--- config.mk ---
export PLATFORM = asap7
export DESIGN_NAME = mc_control_fsm
export DESIGN_NICKNAME = d
export VERILOG_FILES = /design/src/rtl/mc_control_fsm.sv
export SDC_FILE = /design/constraint.sdc
export NUM_CORES = 1
export LEC_CHECK = 0
export ABC_AREA = 1
export BUFFER_PORTS_ARGS = -buffer_cell BUFx2_ASAP7_75t_R
export CORE_ASPECT_RATIO = 1.4
export CORE_UTILIZATION = 45
export CORNER = TC
export CTS_BUF_LIST = BUFx8_ASAP7_75t_R BUFx16f_ASAP7_75t_R
export CTS_CLUSTER_DIAMETER = 8
export DETAILED_ROUTE_END_ITERATION = 10
export GPL_TIMING_DRIVEN = 0
export PLACE_DENSITY = 0.76
export SKIP_LAST_GASP = 1
export SLEW_MARGIN = 20
export SYNTH_ARGS = -nofsm -noshare
export SYNTH_HDL_FRONTEND = slang
export SYNTH_SLANG_ARGS = --single-unit
--- constraint.sdc ---
# times in ps, capacitances in fF
create_clock -name clk -period 340 [get_ports clk]
set_input_delay 68 -clock clk [delete_from_list [all_inputs] [get_ports clk]]
set_output_delay 68 -clock clk [all_outputs]
set_load 0.5 [all_outputs]
--- src/rtl/mc_control_fsm.sv ---
// mc_control_fsm: multi-cycle MIPS main control unit.
// Sequences each instruction through fetch/decode/execute/memory/writeback
// and drives every datapath mux and enable as a decode of the current state.
// Ports:
//   clk, rst_n           clock (rising edge), asynchronous active-low reset
//   op[5:0]              opcode from IR[31:26]
//   mem_ready            memory finished the current read/write this cycle
//   PCWrite, PCWriteCond unconditional / zero-qualified PC load
//   IorD                 memory address source (0=PC, 1=ALUOut)
//   MemRead, MemWrite    memory requests
//   MemtoReg             register write data (0=ALUOut, 1=MDR)
//   IRWrite              instruction register load
//   PCSource[1:0]        00=ALU, 01=ALUOut, 10=jump target
//   ALUOp[1:0]           00=add, 01=sub, 10=funct
//   ALUSrcA, ALUSrcB[1:0] ALU operand selects
//   RegWrite, RegDst     register file write enable / destination select
//   state[3:0]           current state code
//   instr_done           pulse in the final cycle of each instruction
//   illegal_op           pulse when DECODE sees an unsupported opcode
module mc_control_fsm #(
    parameter logic [5:0] R_FORMAT = 6'd0,
    parameter logic [5:0] LW       = 6'd35,
    parameter logic [5:0] SW       = 6'd43,
    parameter logic [5:0] BEQ      = 6'd4,
    parameter logic [5:0] J        = 6'd2,
    parameter logic [5:0] ADDI     = 6'd8
) (
    input  logic       clk,
    input  logic       rst_n,
    input  logic [5:0] op,
    input  logic       mem_ready,
    output logic       PCWrite,
    output logic       PCWriteCond,
    output logic       IorD,
    output logic       MemRead,
    output logic       MemWrite,
    output logic       MemtoReg,
    output logic       IRWrite,
    output logic [1:0] PCSource,
    output logic [1:0] ALUOp,
    output logic       ALUSrcA,
    output logic [1:0] ALUSrcB,
    output logic       RegWrite,
    output logic       RegDst,
    output logic [3:0] state,
    output logic       instr_done,
    output logic       illegal_op
);
    typedef enum logic [3:0] {
        FETCH     = 4'd0,
        DECODE    = 4'd1,
        MEM_ADDR  = 4'd2,
        MEM_READ  = 4'd3,
        MEM_WB    = 4'd4,
        MEM_WRITE = 4'd5,
        EXECUTE   = 4'd6,
        R_WB      = 4'd7,
        BRANCH    = 4'd8,
        JUMP      = 4'd9,
        ADDI_EXEC = 4'd10,
        ADDI_WB   = 4'd11
    } state_t;

    state_t cur, nxt;

    always_ff @(posedge clk or negedge rst_n)
        if (!rst_n) cur <= FETCH;
        else        cur <= nxt;

    assign state = cur;

    // Outputs are gated by rst_n so they drop in the same cycle reset asserts,
    // not only after the state register has been cleared.
    always_comb begin
        nxt         = FETCH;
        PCWrite     = 1'b0;
        PCWriteCond = 1'b0;
        IorD        = 1'b0;
        MemRead     = 1'b0;
        MemWrite    = 1'b0;
        MemtoReg    = 1'b0;
        IRWrite     = 1'b0;
        PCSource    = 2'b00;
        ALUOp       = 2'b00;
        ALUSrcA     = 1'b0;
        ALUSrcB     = 2'b00;
        RegWrite    = 1'b0;
        RegDst      = 1'b0;
        instr_done  = 1'b0;
        illegal_op  = 1'b0;
        if (rst_n) begin
            case (cur)
                FETCH: begin
                    MemRead = 1'b1;
                    ALUSrcB = 2'b01;
                    IRWrite = mem_ready;
                    PCWrite = mem_ready;
                    nxt     = mem_ready ? DECODE : FETCH;
                end
                DECODE: begin
                    ALUSrcB = 2'b11;
                    case (op)
                        LW, SW:   nxt = MEM_ADDR;
                        R_FORMAT: nxt = EXECUTE;
                        BEQ:      nxt = BRANCH;
                        J:        nxt = JUMP;
                        ADDI:     nxt = ADDI_EXEC;
                        default: begin
                            illegal_op = 1'b1;
                            instr_done = 1'b1;
                        end
                    endcase
                end
                MEM_ADDR: begin
                    ALUSrcA = 1'b1;
                    ALUSrcB = 2'b10;
                    nxt     = (op == LW) ? MEM_READ : MEM_WRITE;
                end
                MEM_READ: begin
                    MemRead = 1'b1;
                    IorD    = 1'b1;
                    nxt     = mem_ready ? MEM_WB : MEM_READ;
                end
                MEM_WB: begin
                    MemtoReg   = 1'b1;
                    RegWrite   = 1'b1;
                    instr_done = 1'b1;
                end
                MEM_WRITE: begin
                    MemWrite   = 1'b1;
                    IorD       = 1'b1;
                    instr_done = mem_ready;
                    nxt        = mem_ready ? FETCH : MEM_WRITE;
                end
                EXECUTE: begin
                    ALUSrcA = 1'b1;
                    ALUOp   = 2'b10;
                    nxt     = R_WB;
                end
                R_WB: begin
                    RegDst     = 1'b1;
                    RegWrite   = 1'b1;
                    instr_done = 1'b1;
                end
                BRANCH: begin
                    ALUSrcA     = 1'b1;
                    ALUOp       = 2'b01;
                    PCWriteCond = 1'b1;
                    PCSource    = 2'b01;
                    instr_done  = 1'b1;
                end
                JUMP: begin
                    PCWrite    = 1'b1;
                    PCSource   = 2'b10;
                    instr_done = 1'b1;
                end
                ADDI_EXEC: begin
                    ALUSrcA = 1'b1;
                    ALUSrcB = 2'b10;
                    nxt     = ADDI_WB;
                end
                ADDI_WB: begin
                    RegWrite   = 1'b1;
                    instr_done = 1'b1;
                end
                default: nxt = FETCH;
            endcase
        end
    end
endmodule
# Word-level counts from Yosys, hierarchy flattened
# Cells that the tools add are included.
[totals] output_inout_bits=22 word_cells=65 inputBits=9 regBits=4
[op_classes] reduce_logical=10 mux=38 n_eq_ne=16
[op_table] operator="$pmux 4 s7" count=1
[op_table] operator="$mux 1" count=24
[op_table] operator="$pmux 4 s5" count=1
[op_table] operator="$eq 4x3->1 const B" count=4
[op_table] operator="$eq 4x4->1 const B" count=4
[op_table] operator="$eq 6x6->1 const B" count=2
[op_table] operator="$mux 3" count=3
[op_table] operator="$eq 4x2->1 const B" count=2
[op_table] operator="$pmux 2 s2" count=2
[op_table] operator="$reduce_or 2->1" count=4
[op_table] operator="$eq 6x2->1 const B" count=1
[op_table] operator="$eq 6x3->1 const B" count=1
[op_table] operator="$eq 6x4->1 const B" count=1
[op_table] operator="$logic_not 6->1" count=1
[op_table] operator="$mux 2" count=3
[op_table] operator="$pmux 2 s3" count=1
[op_table] operator="$reduce_or 6->1" count=1
[op_table] operator="$reduce_or 5->1" count=1
[op_table] operator="$eq 4x1->1 const B" count=1
[op_table] operator="$logic_not 4->1" count=1
[op_table] operator="$mux 4" count=1
[op_table] operator="$reduce_or 4->1" count=1
[op_table] operator="$pmux 1 s3" count=1
[op_table] operator="$reduce_or 3->1" count=1
[op_table] operator="$pmux 1 s2" count=1

# Logic depth before layout (Yosys ltp)
# Gate-level depths: netlist of run 1.
[depth] depth_word=5 depth_mapped=7

# Worst setup path before layout of run 1
# Ideal clock, no wire load.
[synth_path] kind="register to output" from="reg cur[1] (netlist: state[1])" to="out instr_done" stages_incl_launch_ff=7 arrival_ps=189.7 slack_ps=82.3 cell_sequence="DFFASRHQNx1 INVx4 NOR2x2 NAND2x2 OAI21x1 OAI21x1 OAI21x1"
[synth_via] elab_chain_cells=4 word_cells_on_any_way=10 classes_between="eq/ne (7); mux (2); reduce/logical (1)"
[synth_rtl] item="start: declaration" line_no="64" rtl="state_t cur, nxt;"
[synth_rtl] item="start signal: assignment" line_no="68" rtl="else cur <= nxt;"
[synth_rtl] item="$eq 4x4->1 / $eq 4x3->1 (equally long branches)" line_no="92" rtl="case (cur)"
[synth_rtl] item="$reduce_or 5->1 (no line)"
[synth_rtl] item="$pmux 1 s3 *" line_no="92"
[synth_rtl] item="$mux 1 *" line_no="91" rtl="if (rst_n) begin"
[synth_rtl] item="end: declaration" line_no="46" rtl="output logic instr_done,"
# Every way passes the cells marked *; elsewhere a longest branch is shown, timed or not.

# Worst setup path in the final report of run 1
[layout_path] from="reg cur[2] (netlist: state[2])" to="out illegal_op"
[layout_via] elab_chain_cells=3
[layout_rtl] item="$eq 4x1->1" line_no="92"
[layout_rtl] item="$mux 1" line_no="92"
[layout_rtl] item="$mux 1" line_no="91"
[layout_rtl] item="end: declaration" line_no="47" rtl="output logic illegal_op"
# Every way passes these cells.

==> summary.txt, run 1 <==
Global routing
  – First-pass GRT wire length: 396 um
  – Vias in the first global route: between 900 and 1k
  – M2 Usage GRT: 10.5%
  – GR Layer Usage M4: 2.79%
  – Largest net degree at the start of global routing: 11
  – M3 Usage GRT: 15.1%
  – GRT Overall Usage: 6.37%
  – Grt ovf: 0
  – Top Usage Layer GRT: M3

Floorplanning
  – Row count: 21
  – Starting Density: between 40% and 50%
  – Die W: between 6 and 7 um
  – Ports: 31
  – Chip height: 7.76 um
  – Core Footprint: 23.0 um^2
  – Die area: about 47 um^2

Synthesis
  – Flip-flop and latch count after synthesis: 4
  – Yosys warns: 1
  – Sequential area share after synthesis: between 10% and 20%
  – Distinct cells, synth: 23
  – Mapped Cells: 99
  – Mean Syn Cell Area: 0.108 um^2
  – Cell area after synthesis: approximately 11 um^2

CTS
  – H-tree levels: 1
  – CTS Buf Count: 3
  – Post-CTS setup buffers: 0
  – Clock Pin Slew Worst Setup and Hold Paths: 9 ps
  – Longest Clk Path Bufs: 2
  – Hold buffers post-CTS: 0
  – Clk Latency, worst-skew pair: 40 ps
  – Clock sink total: 4
  – CTS tree: built
  – Clk root buf: BUFx8
  – Post-CTS Resized: 0

Placement
  – Placement Setup Slack: ~32 ps
  – Dpl cell area: 14.2 um^2
  – Hpwl dp: 200 um
  – Gpl congestion: 0.511
  – Port bufs: 30

Status
  – Status: finished, final reports clean

Pwr
  – Worst vdd ir: 2.05 mV
  – Power Density: about 4100 nW/um^2
  – Sw frac: 27.0%
  – Sw power: 0.0165 mW
  – Combinational share of power: around 27%
  – Total Power: 0.0612 mW
  – Leak pwr: 14.1 nW
  – Pint: 0.0447 mW
  – Clk pwr share: around 58%
  – Flop pwr share: 14.7%

Final layout
  – Fill count: 146
  – Final Cell Area: 15.0 um^2
  – Final net count: around 150
  – Seq. cell area: between 1.5 and 2 um^2
  – Area occupied by multi-input gates: 8.05 um^2
  – Number of flip-flops in the largest register: 4
  – Area grow syn2layout: 40.4%
  – Commonest cells after routing, fill and taps aside: BUFx2, NOR2x1, NAND2x1
  – Antenna Cells: 0
  – Proportion of layout cells with a drive suffix above 1: around 47%
  – Commonest non-fill, non-tap cell in the layout: BUFx2

Critical path
  – Path type of the worst setup path: flip-flop to primary output
  – Worst Path Required: 272 ps
  – CP Launch Type: flip-flop
  – Crit Path Max Fanout: 7
  – Worst Setup End Kind: primary output
  – WP data arrival: 257 ps

Routing
  – DR vias/cell: between 4 and 5
  – WL/cell: between 1 and 1.5 um
  – Iter 0 DRT Violations: 9
  – DRT Pass-1 Iters: 2
  – # DRC: 0
  – Via count: 877
  – DRT Wirelength: 219 um
  – Routed Antenna Nets: 0

STA
  – Min Clock Period, post-route: 325 ps
  – Final setup TNS: 0 ps
  – Final WS setup: roughly 15 ps
  – Slew at the pin with the worst max-slew slack: about 65 ps
  – Crit share post-route: 95.6%
  – RSZ-0062 raised after global routing: false
  – Final Skew: 0.464 ps
  – Rel. slew slack: 79.7%
  – Pins Over Slew Limit: 0
  – Final hold violations: 0
  – Max Freq: 3080 MHz
  – Final Setup Violations: 0

Flow run
  – MaxCap Viol Count: 0

Hold path
  – Worst hold-check path type: primary input to asynchronous set/reset pin
-- worst paths after layout --
kind | from | endpoint | slack [ps] | depth (start not counted)
min in group clk | op[3] | state[1] | 76 | 4
max | state[2] | illegal_op | 15 | 6
max in group asynchronous | rst_n | state[1] | 306 | 1
min | rst_n | state[0] | 22 | 1
min reg2reg | state[1] | state[3] | 106 | 4
max reg2reg | state[2] | state[0] | 127 | 5
-- layout make-up --
type | instances | share of cell area, %
clock buffers | 3 | 3.51
inverters | 15 | 5.56
repair buffers | 32 | 16.2
flip-flops and latches | 4 | 10.1
plain buffers | 3 | 1.46
tie cells | 4 | 1.17
multi-input cells | 76 | 53.8
well taps | 42 | 8.19
-- logic make-up (layout without fill, tap and decap cells) --
group	count (synthesis)	count (layout)	share of synthesized area (%)
AND/OR/NAND/NOR	56	56	54.7
AO/OA/AOI/OAI	20	20	20.8
other	1	4	0.410
buffers and inverters	18	53	9.85
flip-flops	4	4	14.2
-- cell usage after synthesis, drive strengths merged --
master	number	area, um^2
AND3	9	0.802
AO21	4	0.365
NOR3	3	0.481
OA21	1	0.102
TIEHI	1	0.0437
DFFASRHQN	4	1.52
AND2	7	0.612
OAI21	7	0.816
INV	15	0.831
NOR2	21	2.19
NAND3	3	0.481
AOI21	8	0.933
NAND2	11	1.08
AND4	1	0.102
BUF	3	0.219
OR2	1	0.0875
-- metrics by stage --
step                      instances  util (%)  hold slack (ps)
after detailed placement        174      61.8             64.2
final                           179      65.1             21.6
after global placement          174      61.8             63.8
after floorplan                 102         -             46.8
after CTS                       177      64.1             21.6
after global routing            179      65.1             21.9
-- power groups by stage --
stage | logic [mW] | clock network [mW] | registers, mW
final | 0.0168 | 0.0354 | 0.00902
after global routing | 0.0178 | 0.0370 | 0.00904
after CTS | 0.0167 | 0.0357 | 0.00909
after detailed placement | 0.0167 | 0 | 0.00923
after global placement | 0.0164 | 0 | 0.00921
after floorplan | 0.0108 | 0 | 0.00915
-- metal layers --
metal  wire length, um  up-vias
M7                   0        -
M6                   0        0
M5                   7        0
M4                  25       10
M3                 125       43
M2                  60      437
M1                   -      387
-- critical path, stage by stage, from the launching register on --
cell,delay [ps]
DFFASRHQNx1,76
AND2x2,45
NAND2x2,24
NOR2x1,17
INVx1,20
NOR2x1,14
BUFx2,20
(Power assumes the default switching activity.)
==> inputs of run 2 (changes only) <==
SETUP_SLACK_MARGIN = 15.0   (was unset)
==> summary.txt, run 2 (synthesis gave the netlist of run 1 again) <==
STA
  – Slew at the pin with the worst max-slew slack: 52.3 ps
  – Final Setup Violations: 0
  – Final WS setup: 24.2 ps
  – Min Clock Period, post-route: 316 ps
  – Final Skew: 0.464 ps
  – Crit share post-route: 92.9%
  – RSZ-0062 raised after global routing: false
  – Rel. slew slack: 83.7%
  – Final hold violations: 0
  – Max Freq: approximately 3200 MHz
  – Pins Over Slew Limit: 0
  – Final setup TNS: 0 ps
  – Fin Hold WS: 21.4 ps

Routing
  – DRT Pass-1 Iters: 2
  – DRT Wirelength: 220 um
  – Via count: 892
  – DR vias/cell: 4.90
  – WL/cell: between 1 and 1.5 um
  – Routed Antenna Nets: 0
  – Iter 0 DRT Violations: 6
  – # DRC: 0

Final layout
  – Antenna Cells: 0
  – Number of flip-flops in the largest register: 4
  – Final net count: between 150 and 200
  – Seq. cell area: 1.52 um^2
  – Commonest cells after routing, fill and taps aside: BUFx2, NOR2x1, NAND2x1
  – Area grow syn2layout: 43.9%
  – Area occupied by multi-input gates: 8.11 um^2
  – Commonest non-fill, non-tap cell in the layout: BUFx2
  – Final Cell Area: 15.3 um^2
  – Fill count: 146
  – Proportion of layout cells with a drive suffix above 1: 47.9%

Floorplanning
  – Row count: 21
  – Starting Density: 46.4%
  – Die W: a little over 6 um
  – Core Footprint: 23.0 um^2
  – Die area: 47.4 um^2
  – Chip height: slightly below 8 um
  – Ports: 31

Critical path
  – Worst path depth: 7
  – Worst path bufs/invs: 2
  – R2R cell count: 6
  – Critical-path cell list: INVx4, NOR2x2, NAND2x1, OAI21x1, OAI21x1, OAI21x1, BUFx2
  – Worst Setup End Kind: primary output
  – CP Launch Type: flip-flop
  – WP data arrival: 248 ps
  – Path type of the worst setup path: flip-flop to primary output
  – Worst Path Required: 272 ps
  – Critical path's slowest cell: DFFASRHQNx1
  – Worst path top cell family by delay: flip-flops
  – Top cell by count, worst path: OAI21x1
  – CP max stage delay: 75 ps
  – Crit Path Max Fanout: 7

CTS
  – Clock sink total: 4
  – CTS tree: built
  – Clk Latency, worst-skew pair: 40 ps
  – Clk root buf: BUFx8
  – Longest Clk Path Bufs: 2
  – CTS Buf Count: 3
  – Clock Pin Slew Worst Setup and Hold Paths: 9 ps
  – H-tree levels: 1

Placement
  – Gpl congestion: 0.511
  – Dpl cell area: 14.2 um^2
  – Hpwl dp: 200 um
  – Port bufs: 30
  – Placement Setup Slack: approximately 32 ps

Pwr
  – Worst vdd ir: 2.19 mV
  – Leak pwr: about 15 nW
  – Power Density: 4040 nW/um^2

Global routing
  – GRT Overall Usage: 6.48%
  – Vias in the first global route: 949
  – Largest net degree at the start of global routing: 11
  – First-pass GRT wire length: around 400 um
  – Grt ovf: 0

Status
  – Status: finished, final reports clean

Flow run
  – MaxCap Viol Count: 0

Hold path
  – Worst hold-check path type: primary input to asynchronous set/reset pin
-- run 2: timing repair --
| action | CTS | global route |
|---|---|---|
| pin swaps | 0 | 0 |
| setup buffers | 4 | 1 |
| endpoints found under the hold margin | 0 | 0 |
| hold buffers | 0 | 0 |
| endpoints found under the setup margin | 3 | 2 |
| resized for setup | 0 | 1 |
-- run 2: metal layers --
metal	wire length, um	track usage [%]	vias to the layer above	share of wire, %
M4	24	2.79	10	11
M2	62	10.7	450	28
M3	125	15.3	39	57
M5	8	2.37	0	3.6
M7	0	0	-	0
M6	0	0	0	0
M1	-	-	393	-
-- run 2: final timing paths --
kind                           from    endpoint  slack, ps
max                        state[3]  instr_done         24
min                           rst_n    state[0]         21
max reg2reg                state[3]    state[1]        125
min reg2reg                state[1]    state[3]        107
max in group asynchronous     rst_n    state[1]        306
min in group clk              op[3]    state[1]         76
-- run 2: power by group --
group | internal [mW] | switching (mW) | leakage, nW
Combinational | 0.00718 | 0.0107 | 13.7
Sequential | 0.00843 | 0.000171 | 0.578
Clock | 0.0296 | 0.00583 | 0.716
Total | 0.0452 | 0.0167 | 15.0
-- run 2: stage by stage --
| stage | power, mW | utilization, % | std cells |
|---|---|---|---|
| CTS | 0.0616 | 65.9 | 181 |
| detailed placement | 0.0259 | 61.8 | 174 |
| global placement | 0.0256 | 61.8 | 174 |
| floorplan | 0.0199 | - | 102 |
| global route | 0.0645 | 66.8 | 182 |
| finish | 0.0619 | 66.8 | 182 |
-- run 2: layout make-up --
type,count,share of cell area (%)
clock buffers,3,3.42
repair buffers,35,17.9
tie cells,4,1.14
inverters,15,5.42
multi-input cells,76,52.9
flip-flops and latches,4,9.89
plain buffers,3,1.43
well taps,42,7.98
==> inputs of run 3 (changes only) <==
CORE_UTILIZATION = 30   (was 45)
PLACE_DENSITY = 0.56   (was 0.76)
==> summary.txt, run 3 (synthesis gave the netlist of run 1 again) <==
CTS
  – Clock Pin Slew Worst Setup and Hold Paths: 9 ps
  – H-tree levels: 1
  – CTS Buf Count: 3
  – Clk root buf: BUFx8
  – Clk Latency, worst-skew pair: 40 ps
  – Clock sink total: 4
  – Hold buffers post-CTS: 0
  – CTS tree: built
  – Longest Clk Path Bufs: 2

Final layout
  – Commonest non-fill, non-tap cell in the layout: BUFx2
  – Final net count: 156
  – Number of flip-flops in the largest register: 4
  – Antenna Cells: 0
  – Commonest cells after routing, fill and taps aside: BUFx2, NOR2x1, BUFx3
  – Area grow syn2layout: 50.2%
  – Proportion of layout cells with a drive suffix above 1: 50.3%

Floorplanning
  – Die area: 63.7 um^2
  – Ports: 31
  – Starting Density: between 30% and 40%
  – Core Footprint: between 30 and 40 um^2
  – Chip height: 9.05 um
  – Die W: roughly 7.0 um
  – Row count: 25

STA
  – Rel. slew slack: approximately 80%
  – Slew at the pin with the worst max-slew slack: 64.7 ps
  – Pins Over Slew Limit: 0
  – Min Clock Period, post-route: 317 ps
  – Max Freq: 3150 MHz
  – Final Skew: slightly below 0.5 ps
  – Final hold violations: 0
  – Final setup TNS: 0 ps
  – Crit share post-route: 93.3%
  – RSZ-0062 raised after global routing: true
  – Final Setup Violations: 0

Critical path
  – Worst Setup End Kind: primary output
  – Path type of the worst setup path: flip-flop to primary output
  – FF-to-FF Start: state[2]
  – Worst Path Required: 272 ps
  – WP data arrival: 249 ps
  – CP Launch Type: flip-flop
  – Critical path origin: state[3]
  – Crit Path Max Fanout: 7

Routing
  – DRT Wirelength: 230 um
  – DRT Pass-1 Iters: 2
  – Routed Antenna Nets: 0
  – Iter 0 DRT Violations: 19
  – # DRC: 0
  – DR vias/cell: 4.70
  – WL/cell: around 1.2 um
  – Via count: 917

Hold path
  – Worst hold-check path type: primary input to asynchronous set/reset pin

Global routing
  – First-pass GRT wire length: 391 um
  – GRT Overall Usage: under 10%
  – Vias in the first global route: 932
  – Largest net degree at the start of global routing: 11
  – Grt ovf: 0

Flow run
  – MaxCap Viol Count: 0

Placement
  – Gpl congestion: 0.500
  – Hpwl dp: approximately 210 um
  – Port bufs: 30

Pwr
  – Worst vdd ir: 1.26 mV
  – Leak pwr: 15.9 nW
  – Power Density: 3910 nW/um^2
  – Total Power: 0.0625 mW

Status
  – Status: finished, final reports clean
-- run 3: cell types whose count changed in the layout (fill, tap and decap cells not counted), sizes merged --
cell | before | now
BUF | 41 | 46
-- run 3: final cells by class --
class	instances	area [um^2]
inverter	15	0.831
buffer	3	0.219
tap	50	1.46
tie	4	0.175
multi-input combinational	76	8.16
sequential	4	1.52
timing repair buffer	40	3.12
fill	209	17.5
clock buffer	3	0.525
-- run 3: power by group --
group          leakage [nW]  total (mW)  switching, mW  internal, mW
clock                 0.716      0.0358        0.00618        0.0296
sequential            0.578     0.00900       0.000569       0.00843
combinational          14.6      0.0177         0.0104       0.00732
-- run 3: critical path, cell delays in order, from the launching register on --
cell	delay, ps
DFFASRHQNx1	77
INVx4	16
NOR2x2	24
NAND2x2	27
OAI21x1	14
OAI21x1	15
OAI21x1	12
BUFx2	19
-- run 3: layer usage --
layer,part of all wire [%],global-route usage (%),routed length (um),up-vias
M5,4.3,1.75,10,0
M3,54,11.1,124,39
M2,35,8.77,80,464
M7,0,0,0,-
M4,6.1,0.977,14,11
M1,-,-,-,403
M6,0,0,0,0
-- run 3: what timing repair did --
| action | CTS | global route |
|---|---|---|
| pin swaps | 0 | 6 |
| gates resized for setup | 1 | 1 |
| setup buffers | 4 | 6 |
| setup endpoints to repair | 4 | 2 |
-- run 3: stage by stage --
step	setup slack, ps	cells	hold slack [ps]	utilization [%]	instance area [um^2]
finish	22.7	195	21.2	47.7	16.0
global route	14.6	195	22.2	47.7	16.0
CTS	17.3	189	21.7	46.0	15.4
detailed placement	30.5	182	64.5	43.0	14.4
global placement	31.5	182	64.1	43.0	14.4
floorplan	82.3	102	46.8	-	10.8
-- run 3: path summary, 6_finish.rpt --
| path | to | slack (ps) | depth (start not counted) |
|---|---|---|---|
| setup / recovery | instr_done | 23 | 7 |
| hold / removal | state[0] | 21 | 1 |
| setup reg to reg | state[0] | 114 | 7 |
| hold reg to reg | state[3] | 106 | 4 |
| max in group asynchronous | state[3] | 306 | 1 |
| min in group clk | state[2] | 74 | 4 |
